## config.mk

```make
export PLATFORM = ihp-sg13g2
export DESIGN_NAME = fb_read_arbiter_flat
export DESIGN_NICKNAME = d
export VERILOG_FILES = /design/src/rtl/fb_read_arbiter_pkg.sv /design/src/rtl/fb_read_arbiter_if.sv /design/src/rtl/fb_rd_tag_pipe.sv /design/src/rtl/fb_read_arbiter.sv /design/src/flat_wrapper.sv
export SDC_FILE = /design/constraint.sdc
export NUM_CORES = 1
export LEC_CHECK = 0
export BUFFER_PORTS_ARGS = -buffer_cell sg13g2_buf_2
export CORE_ASPECT_RATIO = 1.5
export CORE_MARGIN = 20
export CORE_UTILIZATION = 43
export CTS_BUF_LIST = sg13g2_buf_16
export DETAILED_ROUTE_END_ITERATION = 12
export GPL_TIMING_DRIVEN = 1
export PLACE_DENSITY = 0.82
export SKIP_LAST_GASP = 1
export SLEW_MARGIN = 20
export SYNTH_ARGS = -nofsm -noshare
export SYNTH_HDL_FRONTEND = slang
export SYNTH_SLANG_ARGS = --single-unit
```

## constraint.sdc

```tcl
create_clock -name clk -period 2.2 [get_ports clk]
set_input_delay 0.44 -clock clk [delete_from_list [all_inputs] [get_ports clk]]
set_output_delay 0.44 -clock clk [all_outputs]
set_load 0.02 [all_outputs]
```

## src/rtl/fb_read_arbiter_pkg.sv

```systemverilog
// Shared types and constants for the frame-buffer read arbiter: geometry
// constants, the read-tag owner encoding and the tag carried through the read latency.
package fb_arb_pkg;

    localparam int ADDR_W  = 19;
    localparam int DATA_W  = 8;
    localparam int NUM_PIX = 307200;

    typedef enum logic [1:0] {
        TAG_NONE = 2'd0,
        TAG_DISP = 2'd1,
        TAG_PROC = 2'd2,
        TAG_DUMP = 2'd3
    } tag_owner_e;

    typedef struct packed {
        tag_owner_e owner;
        logic       oob;
    } rd_tag_t;

    localparam rd_tag_t TAG_IDLE = '{owner: TAG_NONE, oob: 1'b0};

endpackage

```

## src/rtl/fb_read_arbiter_if.sv

```systemverilog
// Requester, frame-buffer and error signals of the read arbiter, grouped as one bundle.
// The slave modport is the arbiter side; master is the requester/buffer side.
interface fb_read_arbiter_if #(
    parameter int ADDR_W = fb_arb_pkg::ADDR_W,
    parameter int DATA_W = fb_arb_pkg::DATA_W
);
    logic              disp_req;
    logic [ADDR_W-1:0] disp_addr;
    logic [DATA_W-1:0] disp_rdata;
    logic              disp_rvalid;

    logic              proc_valid;
    logic [ADDR_W-1:0] proc_addr;
    logic              proc_ready;
    logic [DATA_W-1:0] proc_rdata;
    logic              proc_rvalid;

    logic              dump_valid;
    logic [ADDR_W-1:0] dump_addr;
    logic              dump_ready;
    logic [DATA_W-1:0] dump_rdata;
    logic              dump_rvalid;

    logic [ADDR_W-1:0] buf_addr_rd;
    logic [DATA_W-1:0] buf_rdata;

    logic              err_oob;
    logic              err_clr;

    modport slave (
        input  disp_req, disp_addr, proc_valid, proc_addr, dump_valid, dump_addr,
               buf_rdata, err_clr,
        output disp_rdata, disp_rvalid, proc_ready, proc_rdata, proc_rvalid,
               dump_ready, dump_rdata, dump_rvalid, buf_addr_rd, err_oob
    );

    modport master (
        output disp_req, disp_addr, proc_valid, proc_addr, dump_valid, dump_addr,
               buf_rdata, err_clr,
        input  disp_rdata, disp_rvalid, proc_ready, proc_rdata, proc_rvalid,
               dump_ready, dump_rdata, dump_rvalid, buf_addr_rd, err_oob
    );

endinterface

```

## src/rtl/fb_rd_tag_pipe.sv

```systemverilog
// Fixed-depth shift register carrying each read's {owner, oob} tag alongside
// the frame buffer's read latency; synchronous active-low clear flushes to TAG_NONE.
module fb_rd_tag_pipe
    import fb_arb_pkg::*;
#(
    parameter int DEPTH = 2
) (
    input  logic    clk,
    input  logic    rst_n,
    input  rd_tag_t tag_in,
    output rd_tag_t tag_out
);

    rd_tag_t stage_q [DEPTH];

    // NOTE: every stage is cleared, not just a valid bit -- a read in flight at
    // reset must never surface as an rvalid. This is a handful of flops, not a RAM.
    always_ff @(posedge clk) begin
        if (!rst_n) begin
            for (int i = 0; i < DEPTH; i++) begin
                stage_q[i] <= TAG_IDLE;
            end
        end else begin
            stage_q[0] <= tag_in;
            for (int i = 1; i < DEPTH; i++) begin
                stage_q[i] <= stage_q[i-1];
            end
        end
    end

    assign tag_out = stage_q[DEPTH-1];

endmodule

```

## src/rtl/fb_read_arbiter.sv

```systemverilog
// Shares the frame buffer read port: display has strict priority, processing and
// dump alternate round-robin. Returned pixels are steered to their owner by tag.
module fb_read_arbiter #(
    parameter int ADDR_W  = fb_arb_pkg::ADDR_W,
    parameter int DATA_W  = fb_arb_pkg::DATA_W,
    parameter int NUM_PIX = fb_arb_pkg::NUM_PIX,
    parameter int RD_LAT  = 1
) (
    input logic              clk,
    input logic              rst_n,
    fb_read_arbiter_if.slave bus
);
    import fb_arb_pkg::*;

    // One extra bit so NUM_PIX == 2**ADDR_W still compares correctly.
    localparam logic [ADDR_W:0] PIX_LIMIT = (ADDR_W + 1)'(NUM_PIX);

    tag_owner_e        gnt_owner;
    logic [ADDR_W-1:0] gnt_addr;
    logic              gnt_oob;
    logic              proc_ready;
    logic              dump_ready;
    logic              rr_ptr;
    logic [ADDR_W-1:0] buf_addr_q;
    logic              err_oob_q;
    rd_tag_t           tag_in;
    rd_tag_t           tag_out;

    // NOTE: all outputs get a default before any branch, so no path leaves a
    // variable unassigned and no latch is inferred.
    always_comb begin
        gnt_owner  = TAG_NONE;
        gnt_addr   = '0;
        proc_ready = 1'b0;
        dump_ready = 1'b0;
        if (rst_n) begin
            if (bus.disp_req) begin
                gnt_owner = TAG_DISP;
                gnt_addr  = bus.disp_addr;
            end else if (bus.proc_valid && (!rr_ptr || !bus.dump_valid)) begin
                gnt_owner  = TAG_PROC;
                gnt_addr   = bus.proc_addr;
                proc_ready = 1'b1;
            end else if (bus.dump_valid) begin
                gnt_owner  = TAG_DUMP;
                gnt_addr   = bus.dump_addr;
                dump_ready = 1'b1;
            end
        end
    end

    assign gnt_oob = (gnt_owner != TAG_NONE) && ({1'b0, gnt_addr} >= PIX_LIMIT);
    assign tag_in  = '{owner: gnt_owner, oob: gnt_oob};

    // NOTE: state is updated with non-blocking assignments so every register
    // samples pre-edge values regardless of statement order.
    always_ff @(posedge clk) begin
        if (!rst_n) begin
            rr_ptr     <= 1'b0;
            buf_addr_q <= '0;
            err_oob_q  <= 1'b0;
        end else begin
            if (gnt_owner != TAG_NONE) begin
                buf_addr_q <= gnt_oob ? '0 : gnt_addr;
            end
            if (proc_ready) begin
                rr_ptr <= 1'b1;
            end else if (dump_ready) begin
                rr_ptr <= 1'b0;
            end
            // A new error outranks a clear in the same cycle.
            if (gnt_oob) begin
                err_oob_q <= 1'b1;
            end else if (bus.err_clr) begin
                err_oob_q <= 1'b0;
            end
        end
    end

    fb_rd_tag_pipe #(
        .DEPTH (RD_LAT + 1)
    ) u_tag_pipe (
        .clk     (clk),
        .rst_n   (rst_n),
        .tag_in  (tag_in),
        .tag_out (tag_out)
    );

    logic [DATA_W-1:0] ret_data;
    logic              disp_hit;
    logic              proc_hit;
    logic              dump_hit;
    logic [DATA_W-1:0] disp_hold;
    logic [DATA_W-1:0] proc_hold;
    logic [DATA_W-1:0] dump_hold;

    assign ret_data = tag_out.oob ? '0 : bus.buf_rdata;
    assign disp_hit = rst_n && (tag_out.owner == TAG_DISP);
    assign proc_hit = rst_n && (tag_out.owner == TAG_PROC);
    assign dump_hit = rst_n && (tag_out.owner == TAG_DUMP);

    // Each owner keeps its last pixel until its next return.
    always_ff @(posedge clk) begin
        if (!rst_n) begin
            disp_hold <= '0;
            proc_hold <= '0;
            dump_hold <= '0;
        end else begin
            if (disp_hit) disp_hold <= ret_data;
            if (proc_hit) proc_hold <= ret_data;
            if (dump_hit) dump_hold <= ret_data;
        end
    end

    assign bus.disp_rvalid = disp_hit;
    assign bus.proc_rvalid = proc_hit;
    assign bus.dump_rvalid = dump_hit;
    assign bus.disp_rdata  = disp_hit ? ret_data : disp_hold;
    assign bus.proc_rdata  = proc_hit ? ret_data : proc_hold;
    assign bus.dump_rdata  = dump_hit ? ret_data : dump_hold;
    assign bus.proc_ready  = proc_ready;
    assign bus.dump_ready  = dump_ready;
    assign bus.buf_addr_rd = buf_addr_q;
    assign bus.err_oob     = err_oob_q;

endmodule

```

## src/flat_wrapper.sv

```systemverilog
// flat-port wrapper written by rule: the top's interface ports become plain ports
module fb_read_arbiter_flat import fb_arb_pkg::*;
#(
    parameter int ADDR_W  = fb_arb_pkg::ADDR_W,
    parameter int DATA_W  = fb_arb_pkg::DATA_W,
    parameter int NUM_PIX = fb_arb_pkg::NUM_PIX,
    parameter int RD_LAT  = 1
)
  (clk, rst_n, bus_disp_req, bus_disp_addr, bus_proc_valid, bus_proc_addr, bus_dump_valid, bus_dump_addr, bus_buf_rdata, bus_err_clr, bus_disp_rdata, bus_disp_rvalid, bus_proc_ready, bus_proc_rdata, bus_proc_rvalid, bus_dump_ready, bus_dump_rdata, bus_dump_rvalid, bus_buf_addr_rd, bus_err_oob);
  fb_read_arbiter_if #(.ADDR_W(ADDR_W), .DATA_W(DATA_W)) bus_i ();
  input logic clk;
  input logic rst_n;
  input wire logic [$bits(bus_i.disp_req)-1:0] bus_disp_req;
  input wire logic [$bits(bus_i.disp_addr)-1:0] bus_disp_addr;
  input wire logic [$bits(bus_i.proc_valid)-1:0] bus_proc_valid;
  input wire logic [$bits(bus_i.proc_addr)-1:0] bus_proc_addr;
  input wire logic [$bits(bus_i.dump_valid)-1:0] bus_dump_valid;
  input wire logic [$bits(bus_i.dump_addr)-1:0] bus_dump_addr;
  input wire logic [$bits(bus_i.buf_rdata)-1:0] bus_buf_rdata;
  input wire logic [$bits(bus_i.err_clr)-1:0] bus_err_clr;
  output wire logic [$bits(bus_i.disp_rdata)-1:0] bus_disp_rdata;
  output wire logic [$bits(bus_i.disp_rvalid)-1:0] bus_disp_rvalid;
  output wire logic [$bits(bus_i.proc_ready)-1:0] bus_proc_ready;
  output wire logic [$bits(bus_i.proc_rdata)-1:0] bus_proc_rdata;
  output wire logic [$bits(bus_i.proc_rvalid)-1:0] bus_proc_rvalid;
  output wire logic [$bits(bus_i.dump_ready)-1:0] bus_dump_ready;
  output wire logic [$bits(bus_i.dump_rdata)-1:0] bus_dump_rdata;
  output wire logic [$bits(bus_i.dump_rvalid)-1:0] bus_dump_rvalid;
  output wire logic [$bits(bus_i.buf_addr_rd)-1:0] bus_buf_addr_rd;
  output wire logic [$bits(bus_i.err_oob)-1:0] bus_err_oob;
  assign bus_i.disp_req = bus_disp_req;
  assign bus_i.disp_addr = bus_disp_addr;
  assign bus_i.proc_valid = bus_proc_valid;
  assign bus_i.proc_addr = bus_proc_addr;
  assign bus_i.dump_valid = bus_dump_valid;
  assign bus_i.dump_addr = bus_dump_addr;
  assign bus_i.buf_rdata = bus_buf_rdata;
  assign bus_i.err_clr = bus_err_clr;
  assign bus_disp_rdata = bus_i.disp_rdata;
  assign bus_disp_rvalid = bus_i.disp_rvalid;
  assign bus_proc_ready = bus_i.proc_ready;
  assign bus_proc_rdata = bus_i.proc_rdata;
  assign bus_proc_rvalid = bus_i.proc_rvalid;
  assign bus_dump_ready = bus_i.dump_ready;
  assign bus_dump_rdata = bus_i.dump_rdata;
  assign bus_dump_rvalid = bus_i.dump_rvalid;
  assign bus_buf_addr_rd = bus_i.buf_addr_rd;
  assign bus_err_oob = bus_i.err_oob;
  fb_read_arbiter #(.ADDR_W(ADDR_W), .DATA_W(DATA_W), .NUM_PIX(NUM_PIX), .RD_LAT(RD_LAT)) u_core (.clk(clk), .rst_n(rst_n), .bus(bus_i));
endmodule
```

==> out/results.txt, run 1 <==
status: finished clean
pin count of the biggest net entering global routing: 9
pins over their fanout limit: 0
Startpoint Class: primary input
CP max stage cell: nand3b_1
Synth Warn #: 1
multi-input logic area: 1960 sq um
Die Wd: 126 um
uppermost layer routed: Metal4
gr ovfl total: 0
max incr delay on CP: 0.28 ns
TNS Setup: 0 ns
IO buf count: 119
WL Metal4: 441 um
Num CTS Buffers: 9
Final min period: 1.90 ns
Hold Vio Cnt, Final: 0
routed wl Metal3: 5040 um
Pins Over Slew Limit: 0
detailed-router iteration count before antenna repair: 4
Worst Path Max Fanout: 8
post-synth top area cell: dfrbpq_1
unique cell type count in the Yosys netlist: 30
GP Congestion: 0.581
WL Metal2: 6760 um
clk root buf: buf_16
core area: 10700 sq um
unrepaired setup endpoints after global routing: false
Power Total: 2.46 mW
CTS sink count: 51
Max Freq: 527 MHz
number of gates resized after CTS: 0
Hold WS: 0.263 ns
Synth top area share: 0.518
Tap Cells: 0
slew at the pin closest to its max-slew limit: 0.444 ns
CP Class: in -> out
die height: 170 um
Nets: 555
Main synth FF type: dfrbpq_1
CP Cell Sequence: buf_2, buf_1, nand3b_1, buf_1, o21ai_1, buf_2
Power Density: 369 nW/um^2
first-pass GRT wire length: 18500 um
total routed wirelength: 12200 um
endpoint class of the critical path: output pin
Longest Clk Path Bufs: 2
Post-CTS Setup Bufs: 0
via/cell ratio: 5.45
vias in the first global route: 2633
CTS tree: built
DR iter-0 viols: 184
antenna violations before repair: 0
synthesized area: 4820 sq um
full die area: 21500 sq um
GRT Overall Usage: 0.0795
# DRC: 0
Final Cycle Share: 0.862
H-tree levels: 3
Critical Path RT: 1.76 ns
I/O Pins: 120
diodes inserted: 0
FF+latch count, synth: 51
Clk pin slew, worst setup/hold paths: 0.02 ns
number of routed nets with antenna violations: 0
num rows: 33
Min-Delay Path Class: reg -> reg
vias: 2652
Fillers: 570
max_cap viols: 0
share of layout cells above drive strength 1: 0.281
hpwl dp: 10100 um
Worst Path Arrival: 1.46 ns
Max-Slew Margin vs Limit: 0.823
Gate Count Post-Synth: 301
clk_skew: 0.00339 ns
Post-CTS Hold Buffers: 0
final setup violation count: 0
sequential area share after synthesis: 0.518
register area: 2500 sq um
leakage power: 295 nW
Mean Syn Cell Area: 16.0 sq um
Starting Density: 0.450
wire per inst: 25.1 um
Area Overhead vs Synth: 38.0%
Max VDD drop: 3590 uV
Skew-Pair Late Insertion Delay: 0.16 ns
Area contributors post-synth: dfrbpq_1 (52%), o21ai_1 (7.0%), and2_1 (6.0%)
## placed cells by master, fill, tap and decap left out
cell type and count:
buf_4 1, nor2_1 2, and3_2 1, nand3b_1 2, nand2_2 2, a21oi_1 10, nand2b_2 1, nand4_1 7
or3_1 1, o21ai_1 37, buf_2 119, and3_1 2, and2_1 32, nand2_1 40, dfrbpq_1 51, buf_1 25
and4_1 2, inv_1 26, nor3_1 2, nand2b_1 10, nand3_1 10, a221oi_1 12, buf_16 9, or2_1 2
nor2b_1 2, tiehi 51, a22oi_1 23, nor2b_2 1, a21o_1 1, nor2_2 3
## sequential cells by signal, indices dropped and copies added, names as in the netlist
signal                     cells
u_core.bus.buf_addr_rd        19
u_core.disp_hold               8
u_core.dump_hold               8
u_core.proc_hold               8
u_core.u_tag_pipe.stage_q      6
u_core.bus.err_oob             1
u_core.rr_ptr                  1
## through the flow
stage / cells / util / setup WS [ns] / instance area [sq um]
5_1_grt: 487 / 0.621 / 0.196 / 6650
3_5_place_dp: 473 / 0.580 / 0.349 / 6220
2_1_floorplan: 351 / - / 0.668 / 5180
3_3_place_gp: 473 / 0.580 / 0.383 / 6220
4_1_cts: 487 / 0.621 / 0.316 / 6650
6_report: 487 / 0.621 / 0.304 / 6650
## per-layer routing
layer | GRT usage | vias up
Metal1 | - | 1401
Metal3 | 0.112 | 89
Metal4 | 0 | 0
Metal5 | 0 | -
Metal2 | 0.219 | 1162
## power by group
| group | total, mW | switching (mW) | internal (mW) |
|---|---|---|---|
| combinational | 0.252 | 0.149 | 0.102 |
| clock | 0.872 | 0.270 | 0.601 |
| sequential | 1.33 | 0.0164 | 1.32 |
## path summary, 6_finish.rpt
kind | start | endpoint | slack [ns] | depth (start not counted)
hold reg to reg | u_core.u_tag_pipe.stage_q[0][1] | u_core.u_tag_pipe.stage_q[0][4] | 0.26 | 1
setup reg to reg | u_core.rr_ptr | u_core.bus.buf_addr_rd[6] | 0.62 | 7
setup / recovery | rst_n | bus_disp_rdata[1] | 0.30 | 6
hold / removal | u_core.u_tag_pipe.stage_q[0][1] | u_core.u_tag_pipe.stage_q[0][4] | 0.26 | 1
## layout make-up
| cell class | count | area share |
|---|---|---|
| clock buffers | 9 | 0.0614 |
| clock inverters | 5 | 0.00409 |
| multi-input cells | 205 | 0.294 |
| inverters | 21 | 0.0172 |
| repair buffers | 145 | 0.192 |
| tie cells | 51 | 0.0556 |
| flip-flops and latches | 51 | 0.376 |
## logic make-up (layout without fill, tap and decap cells)
group	after synthesis	count (layout)	share of synthesized area
AO/OA/AOI/OAI	83	83	0.179
flip-flops	51	51	0.518
AND/OR/NAND/NOR	122	122	0.227
other	1	51	0.00151
buffers and inverters	44	180	0.0742
## Yosys cell counts, types with 3 or more instances
| library cell | n |
|---|---|
| inv_1 | 21 |
| dfrbpq_1 | 51 |
| o21ai_1 | 37 |
| and2_1 | 32 |
| a22oi_1 | 23 |
| a221oi_1 | 12 |
| buf_1 | 16 |
| buf_8 | 4 |
| nand2_1 | 40 |
| nor2_2 | 3 |
| nand2b_1 | 10 |
| nand3_1 | 10 |
| nand4_1 | 7 |
| a21oi_1 | 10 |
## critical path: cells and delay by family
kind / cells / cell delay, ns
compound gates: 1 / 0.18
simple gates: 1 / 0.28
buf+inv: 4 / 0.54
Note: power is estimated with default switching activity, not from simulation.
==> inputs of run 2 (changes only) <==
CELL_PAD_IN_SITES_DETAIL_PLACEMENT = 0   (was not set)
CELL_PAD_IN_SITES_GLOBAL_PLACEMENT = 1   (was not set)
CORE_UTILIZATION = 41   (was 43)
PLACE_DENSITY = 0.95   (was 0.82)
==> run 2 against run 1 <==
Worst setup slack better by 0.14 ns. Critical path type unchanged. Sequential share of layout area is 0.082 points higher. Non-clock buffer count shrank 1. Via count shrank 2.8%. Clock power about the same. Clock-buffer cell count stayed put. Largest power group unchanged. Power about the same. Die area up 3.5%. Largest cell class unchanged. Wire length down 1.5%. Highest routed layer is now Metal5.
==> out/results.txt, run 2 (synthesized netlist as in run 1, its figures left out) <==
Pins Over Slew Limit: 0
Critical Path RT: 1.76 ns
Post-CTS Setup Bufs: 0
Nets: 554
fin util: 0.585
commonest non-fill, non-tap cells in the layout: buf_2 (119), dfrbpq_1 (51), tiehi (51), nand2_1 (40), o21ai_1 (37)
final setup violation count: 0
Final min period: 1.75 ns
detailed-router iteration count before antenna repair: 4
number of gates resized after CTS: 0
placed instance count: 472
num rows: 34
final setup margin: 0.448 ns
gr ovfl total: 0
die height: 173 um
endpoint class of the critical path: output pin
Clk pin slew, worst setup/hold paths: 0.02 ns
Max-Slew Margin vs Limit: 0.806
# DRC: 0
unrepaired setup endpoints after global routing: false
Post-CTS Hold Buffers: 0
CTS tree: built
Max VDD drop: 7750 uV
Startpoint Class: primary input
delay-heaviest family, CP: buffers and inverters
Area Overhead vs Synth: 37.7%
TNS Setup: 0 ns
Final Cycle Share: 0.796
Die Wd: 129 um
Setup Slack @ Placement: 0.418 ns
clk_skew: 0.00196 ns
GP Congestion: 0.595
Min-Delay Path Class: reg -> reg
Worst Path Max Fanout: 8
clk root buf: buf_16
antenna violations before repair: 0
Fillers: 637
cell repeated most along the worst path: buf_2
diodes inserted: 0
most common cell after layout, fill and taps aside: buf_2
share of layout cells above drive strength 1: 0.280
DR iter-0 viols: 137
slew at the pin closest to its max-slew limit: 0.487 ns
Longest Clk Path Bufs: 2
pins over their fanout limit: 0
first-pass GRT wire length: 18100 um
CP Class: in -> out
status: finished clean
Num CTS Buffers: 9
total routed wirelength: 12100 um
vias: 2577
Starting Density: 0.425
leakage power: 333 nW
Max Freq: 571 MHz
max incr delay on CP: 0.28 ns
hpwl dp: 10300 um
wire per inst: 24.8 um
fin area: 6640 sq um
CTS sink count: 51
core area: 11400 sq um
Largest register FFs: 19
Tap Cells: 0
full die area: 22200 sq um
CP max stage cell: nand3b_1
CP Cell Sequence: buf_2, nand3b_1, buf_1, o21ai_1, buf_2
GRT Overall Usage: 0.0749
H-tree levels: 3
number of routed nets with antenna violations: 0
pin count of the biggest net entering global routing: 9
I/O Pins: 120
via/cell ratio: 5.30
Hold Vio Cnt, Final: 0
Skew-Pair Late Insertion Delay: 0.16 ns
fin cells: 486
vias in the first global route: 2597
Power Density: 370 nW/um^2
max_cap viols: 0
WP buf/inv: 3
Worst Path Arrival: 1.31 ns
IO buf count: 119
cell area after placement: 6200 sq um
-- run 2: cell count changes in the layout (fill, tap and decap cells not counted) --
cell / before / now
buf_4: 1 / 0
-- run 2: routing by layer --
metal,track usage,up-vias,routed length (um)
Metal4,0,2,336
Metal2,0.202,1104,6850
Metal5,0,-,8
Metal3,0.107,72,4870
Metal1,-,1399,-
-- run 2: report_power, final --
group / total (mW) / internal [mW] / switching [mW]
registers: 1.33 / 1.32 / 0.0176
clock network: 0.874 / 0.601 / 0.273
logic: 0.247 / 0.101 / 0.146
total: 2.45 / 2.02 / 0.436
-- run 2: worst paths after layout --
check                             startpoint                         endpoint  slack (ns)  cells past startpoint
min reg2reg  u_core.u_tag_pipe.stage_q[0][0]  u_core.u_tag_pipe.stage_q[0][3]        0.26                      1
max                                    rst_n                bus_proc_rdata[4]        0.45                      5
max reg2reg                    u_core.rr_ptr        u_core.bus.buf_addr_rd[0]        0.77                      6
min          u_core.u_tag_pipe.stage_q[0][0]  u_core.u_tag_pipe.stage_q[0][3]        0.26                      1
-- run 2: area by class of cell --
type,instances,area (sq um),area share
Clock inverter,5,27.2,0.00410
Timing Repair Buffer,144,1260,0.190
Sequential cell,51,2500,0.376
Inverter,21,114,0.0172
Multi-Input combinational cell,205,1960,0.295
Tie cell,51,370,0.0558
Clock buffer,9,408,0.0615
-- run 2: through the flow --
| stage | hold WS (ns) | total power [mW] |
|---|---|---|
| final | 0.258 | 2.45 |
| after global routing | 0.261 | 2.53 |
| after CTS | 0.251 | 2.47 |
| after detailed placement | 0.254 | 1.59 |
| after global placement | 0.250 | 1.58 |
| after floorplan | 0.249 | 1.48 |
==> inputs of run 3 (changes only) <==
CORE_UTILIZATION = 34   (was 41)
PLACE_DENSITY = 0.88   (was 0.95)
clock period = 1.59 ns   (was 2.2 ns; I/O delays follow)
==> run 3 against run 2 <==
Power up 40%. Non-clock buffer count up 15. Sequential power up 38%. Sequential share of layout area is 0.89 points lower. Worst setup slack worse by 0.34 ns. Clock-buffer cell count unchanged. Sequential cell count is the same. Critical path depth increased by 2. Clock skew rose by 0.00095 ns. Via count rose by 5.0%. Critical endpoint is now bus_disp_rdata[0]. Largest cell class unchanged.
==> out/results.txt, run 3 (synthesized netlist as in run 1, its figures left out) <==
status: finished clean
pin count of the biggest net entering global routing: 9
Pins Over Slew Limit: 0
Area Overhead vs Synth: 41.0%
GP Congestion: 0.586
Starting Density: 0.355
WL Metal4: 444 um
Skew-Pair Late Insertion Delay: 0.16 ns
detailed-router iteration count before antenna repair: 4
Worst Path Max Fanout: 7
Max Freq: 675 MHz
Tap Cells: 0
DR iter-0 viols: 101
CTS tree: built
GRT Overall Usage: 0.0702
Clk pin slew, worst setup/hold paths: 0.02 ns
Startpoint Class: primary input
num rows: 37
wire per inst: 25.2 um
diodes inserted: 0
Min-Delay Path Class: reg -> reg
# DRC: 0
number of routed nets with antenna violations: 0
Num CTS Buffers: 9
H-tree levels: 3
share of layout cells above drive strength 1: 0.295
Final Cycle Share: 0.932
Critical Path RT: 1.27 ns
antenna violations before repair: 0
multi-input logic area: 1960 sq um
pins over their fanout limit: 0
routed wl Metal3: 5290 um
fin area: 6800 sq um
max_cap viols: 0
vias: 2706
Die Wd: 137 um
Post-CTS Setup Bufs: 0
Max-Slew Margin vs Limit: 0.899
clk_skew: 0.00291 ns
Final min period: 1.48 ns
Longest Clk Path Bufs: 2
leakage power: 459 nW
core area: 13600 sq um
final setup violation count: 0
IO buf count: 119
vias in the first global route: 2805
register area: 2500 sq um
unrepaired setup endpoints after global routing: false
hpwl dp: 10700 um
total routed wirelength: 12600 um
TNS Setup: 0 ns
first-pass GRT wire length: 19300 um
Nets: 569
cell area after placement: 6360 sq um
die height: 186 um
commonest non-fill, non-tap cells in the layout: buf_2 (127), dfrbpq_1 (51), tiehi (51), nand2_1 (40), o21ai_1 (37)
CTS sink count: 51
slew at the pin closest to its max-slew limit: 0.253 ns
CP Class: in -> out
Post-CTS Hold Buffers: 0
clk root buf: buf_16
gr ovfl total: 0
WL Metal2: 6870 um
via/cell ratio: 5.40
full die area: 25500 sq um
endpoint class of the critical path: output pin
Worst Path Arrival: 1.16 ns
I/O Pins: 120
Power Density: 504 nW/um^2
Max VDD drop: 7140 uV
Hold Vio Cnt, Final: 0
most common cell after layout, fill and taps aside: buf_2
number of gates resized after CTS: 0
Power Total: 3.43 mW
Fillers: 826
Largest register FFs: 19
[run 3: worst max-delay path, stage by stage]
cell	delay, ns
buf_2	0.08
buf_2	0.12
nand3b_1	0.10
buf_2	0.11
buf_1	0.13
o21ai_1	0.16
buf_2	0.14
[run 3: layout make-up]
type,count,area share
Clock buffer,9,0.0600
Clock inverter,5,0.00400
Inverter,21,0.0168
Multi-Input combinational cell,205,0.288
Sequential cell,51,0.367
Tie cell,51,0.0544
Timing Repair Buffer,159,0.209
[run 3: where the power goes]
part / switching, mW / internal, mW
Sequential: 0.0233 / 1.82
Clock: 0.389 / 0.832
Combinational: 0.211 / 0.154
Total: 0.623 / 2.81
[run 3: routing by layer]
metal,up-vias,GRT usage,share of wire
Metal5,-,0,0
Metal4,0,0.00226,0.035
Metal3,57,0.101,0.42
Metal2,1215,0.191,0.55
Metal1,1434,-,-
[run 3: path summary, 6_finish.rpt]
| check | startpoint | to | slack, ns | depth (start not counted) |
|---|---|---|---|---|
| worst min register to register | u_core.u_tag_pipe.stage_q[0][0] | u_core.u_tag_pipe.stage_q[0][3] | 0.26 | 1 |
| worst max-delay path | rst_n | bus_disp_rdata[0] | 0.11 | 7 |
| worst max register to register | u_core.rr_ptr | u_core.bus.buf_addr_rd[4] | 0.21 | 6 |
| worst min-delay path | u_core.u_tag_pipe.stage_q[0][0] | u_core.u_tag_pipe.stage_q[0][3] | 0.26 | 1 |
[run 3: per-stage QoR]
| step | hold slack (ns) | instances | util | setup slack [ns] |
|---|---|---|---|---|
| CTS | 0.260 | 501 | 0.501 | 0.0441 |
| floorplan | 0.249 | 351 | - | 0.226 |
| global route | 0.272 | 501 | 0.501 | 0.0249 |
| detailed placement | 0.253 | 487 | 0.469 | 0.0176 |
| finish | 0.259 | 501 | 0.501 | 0.108 |
| global placement | 0.251 | 487 | 0.469 | 0.0555 |
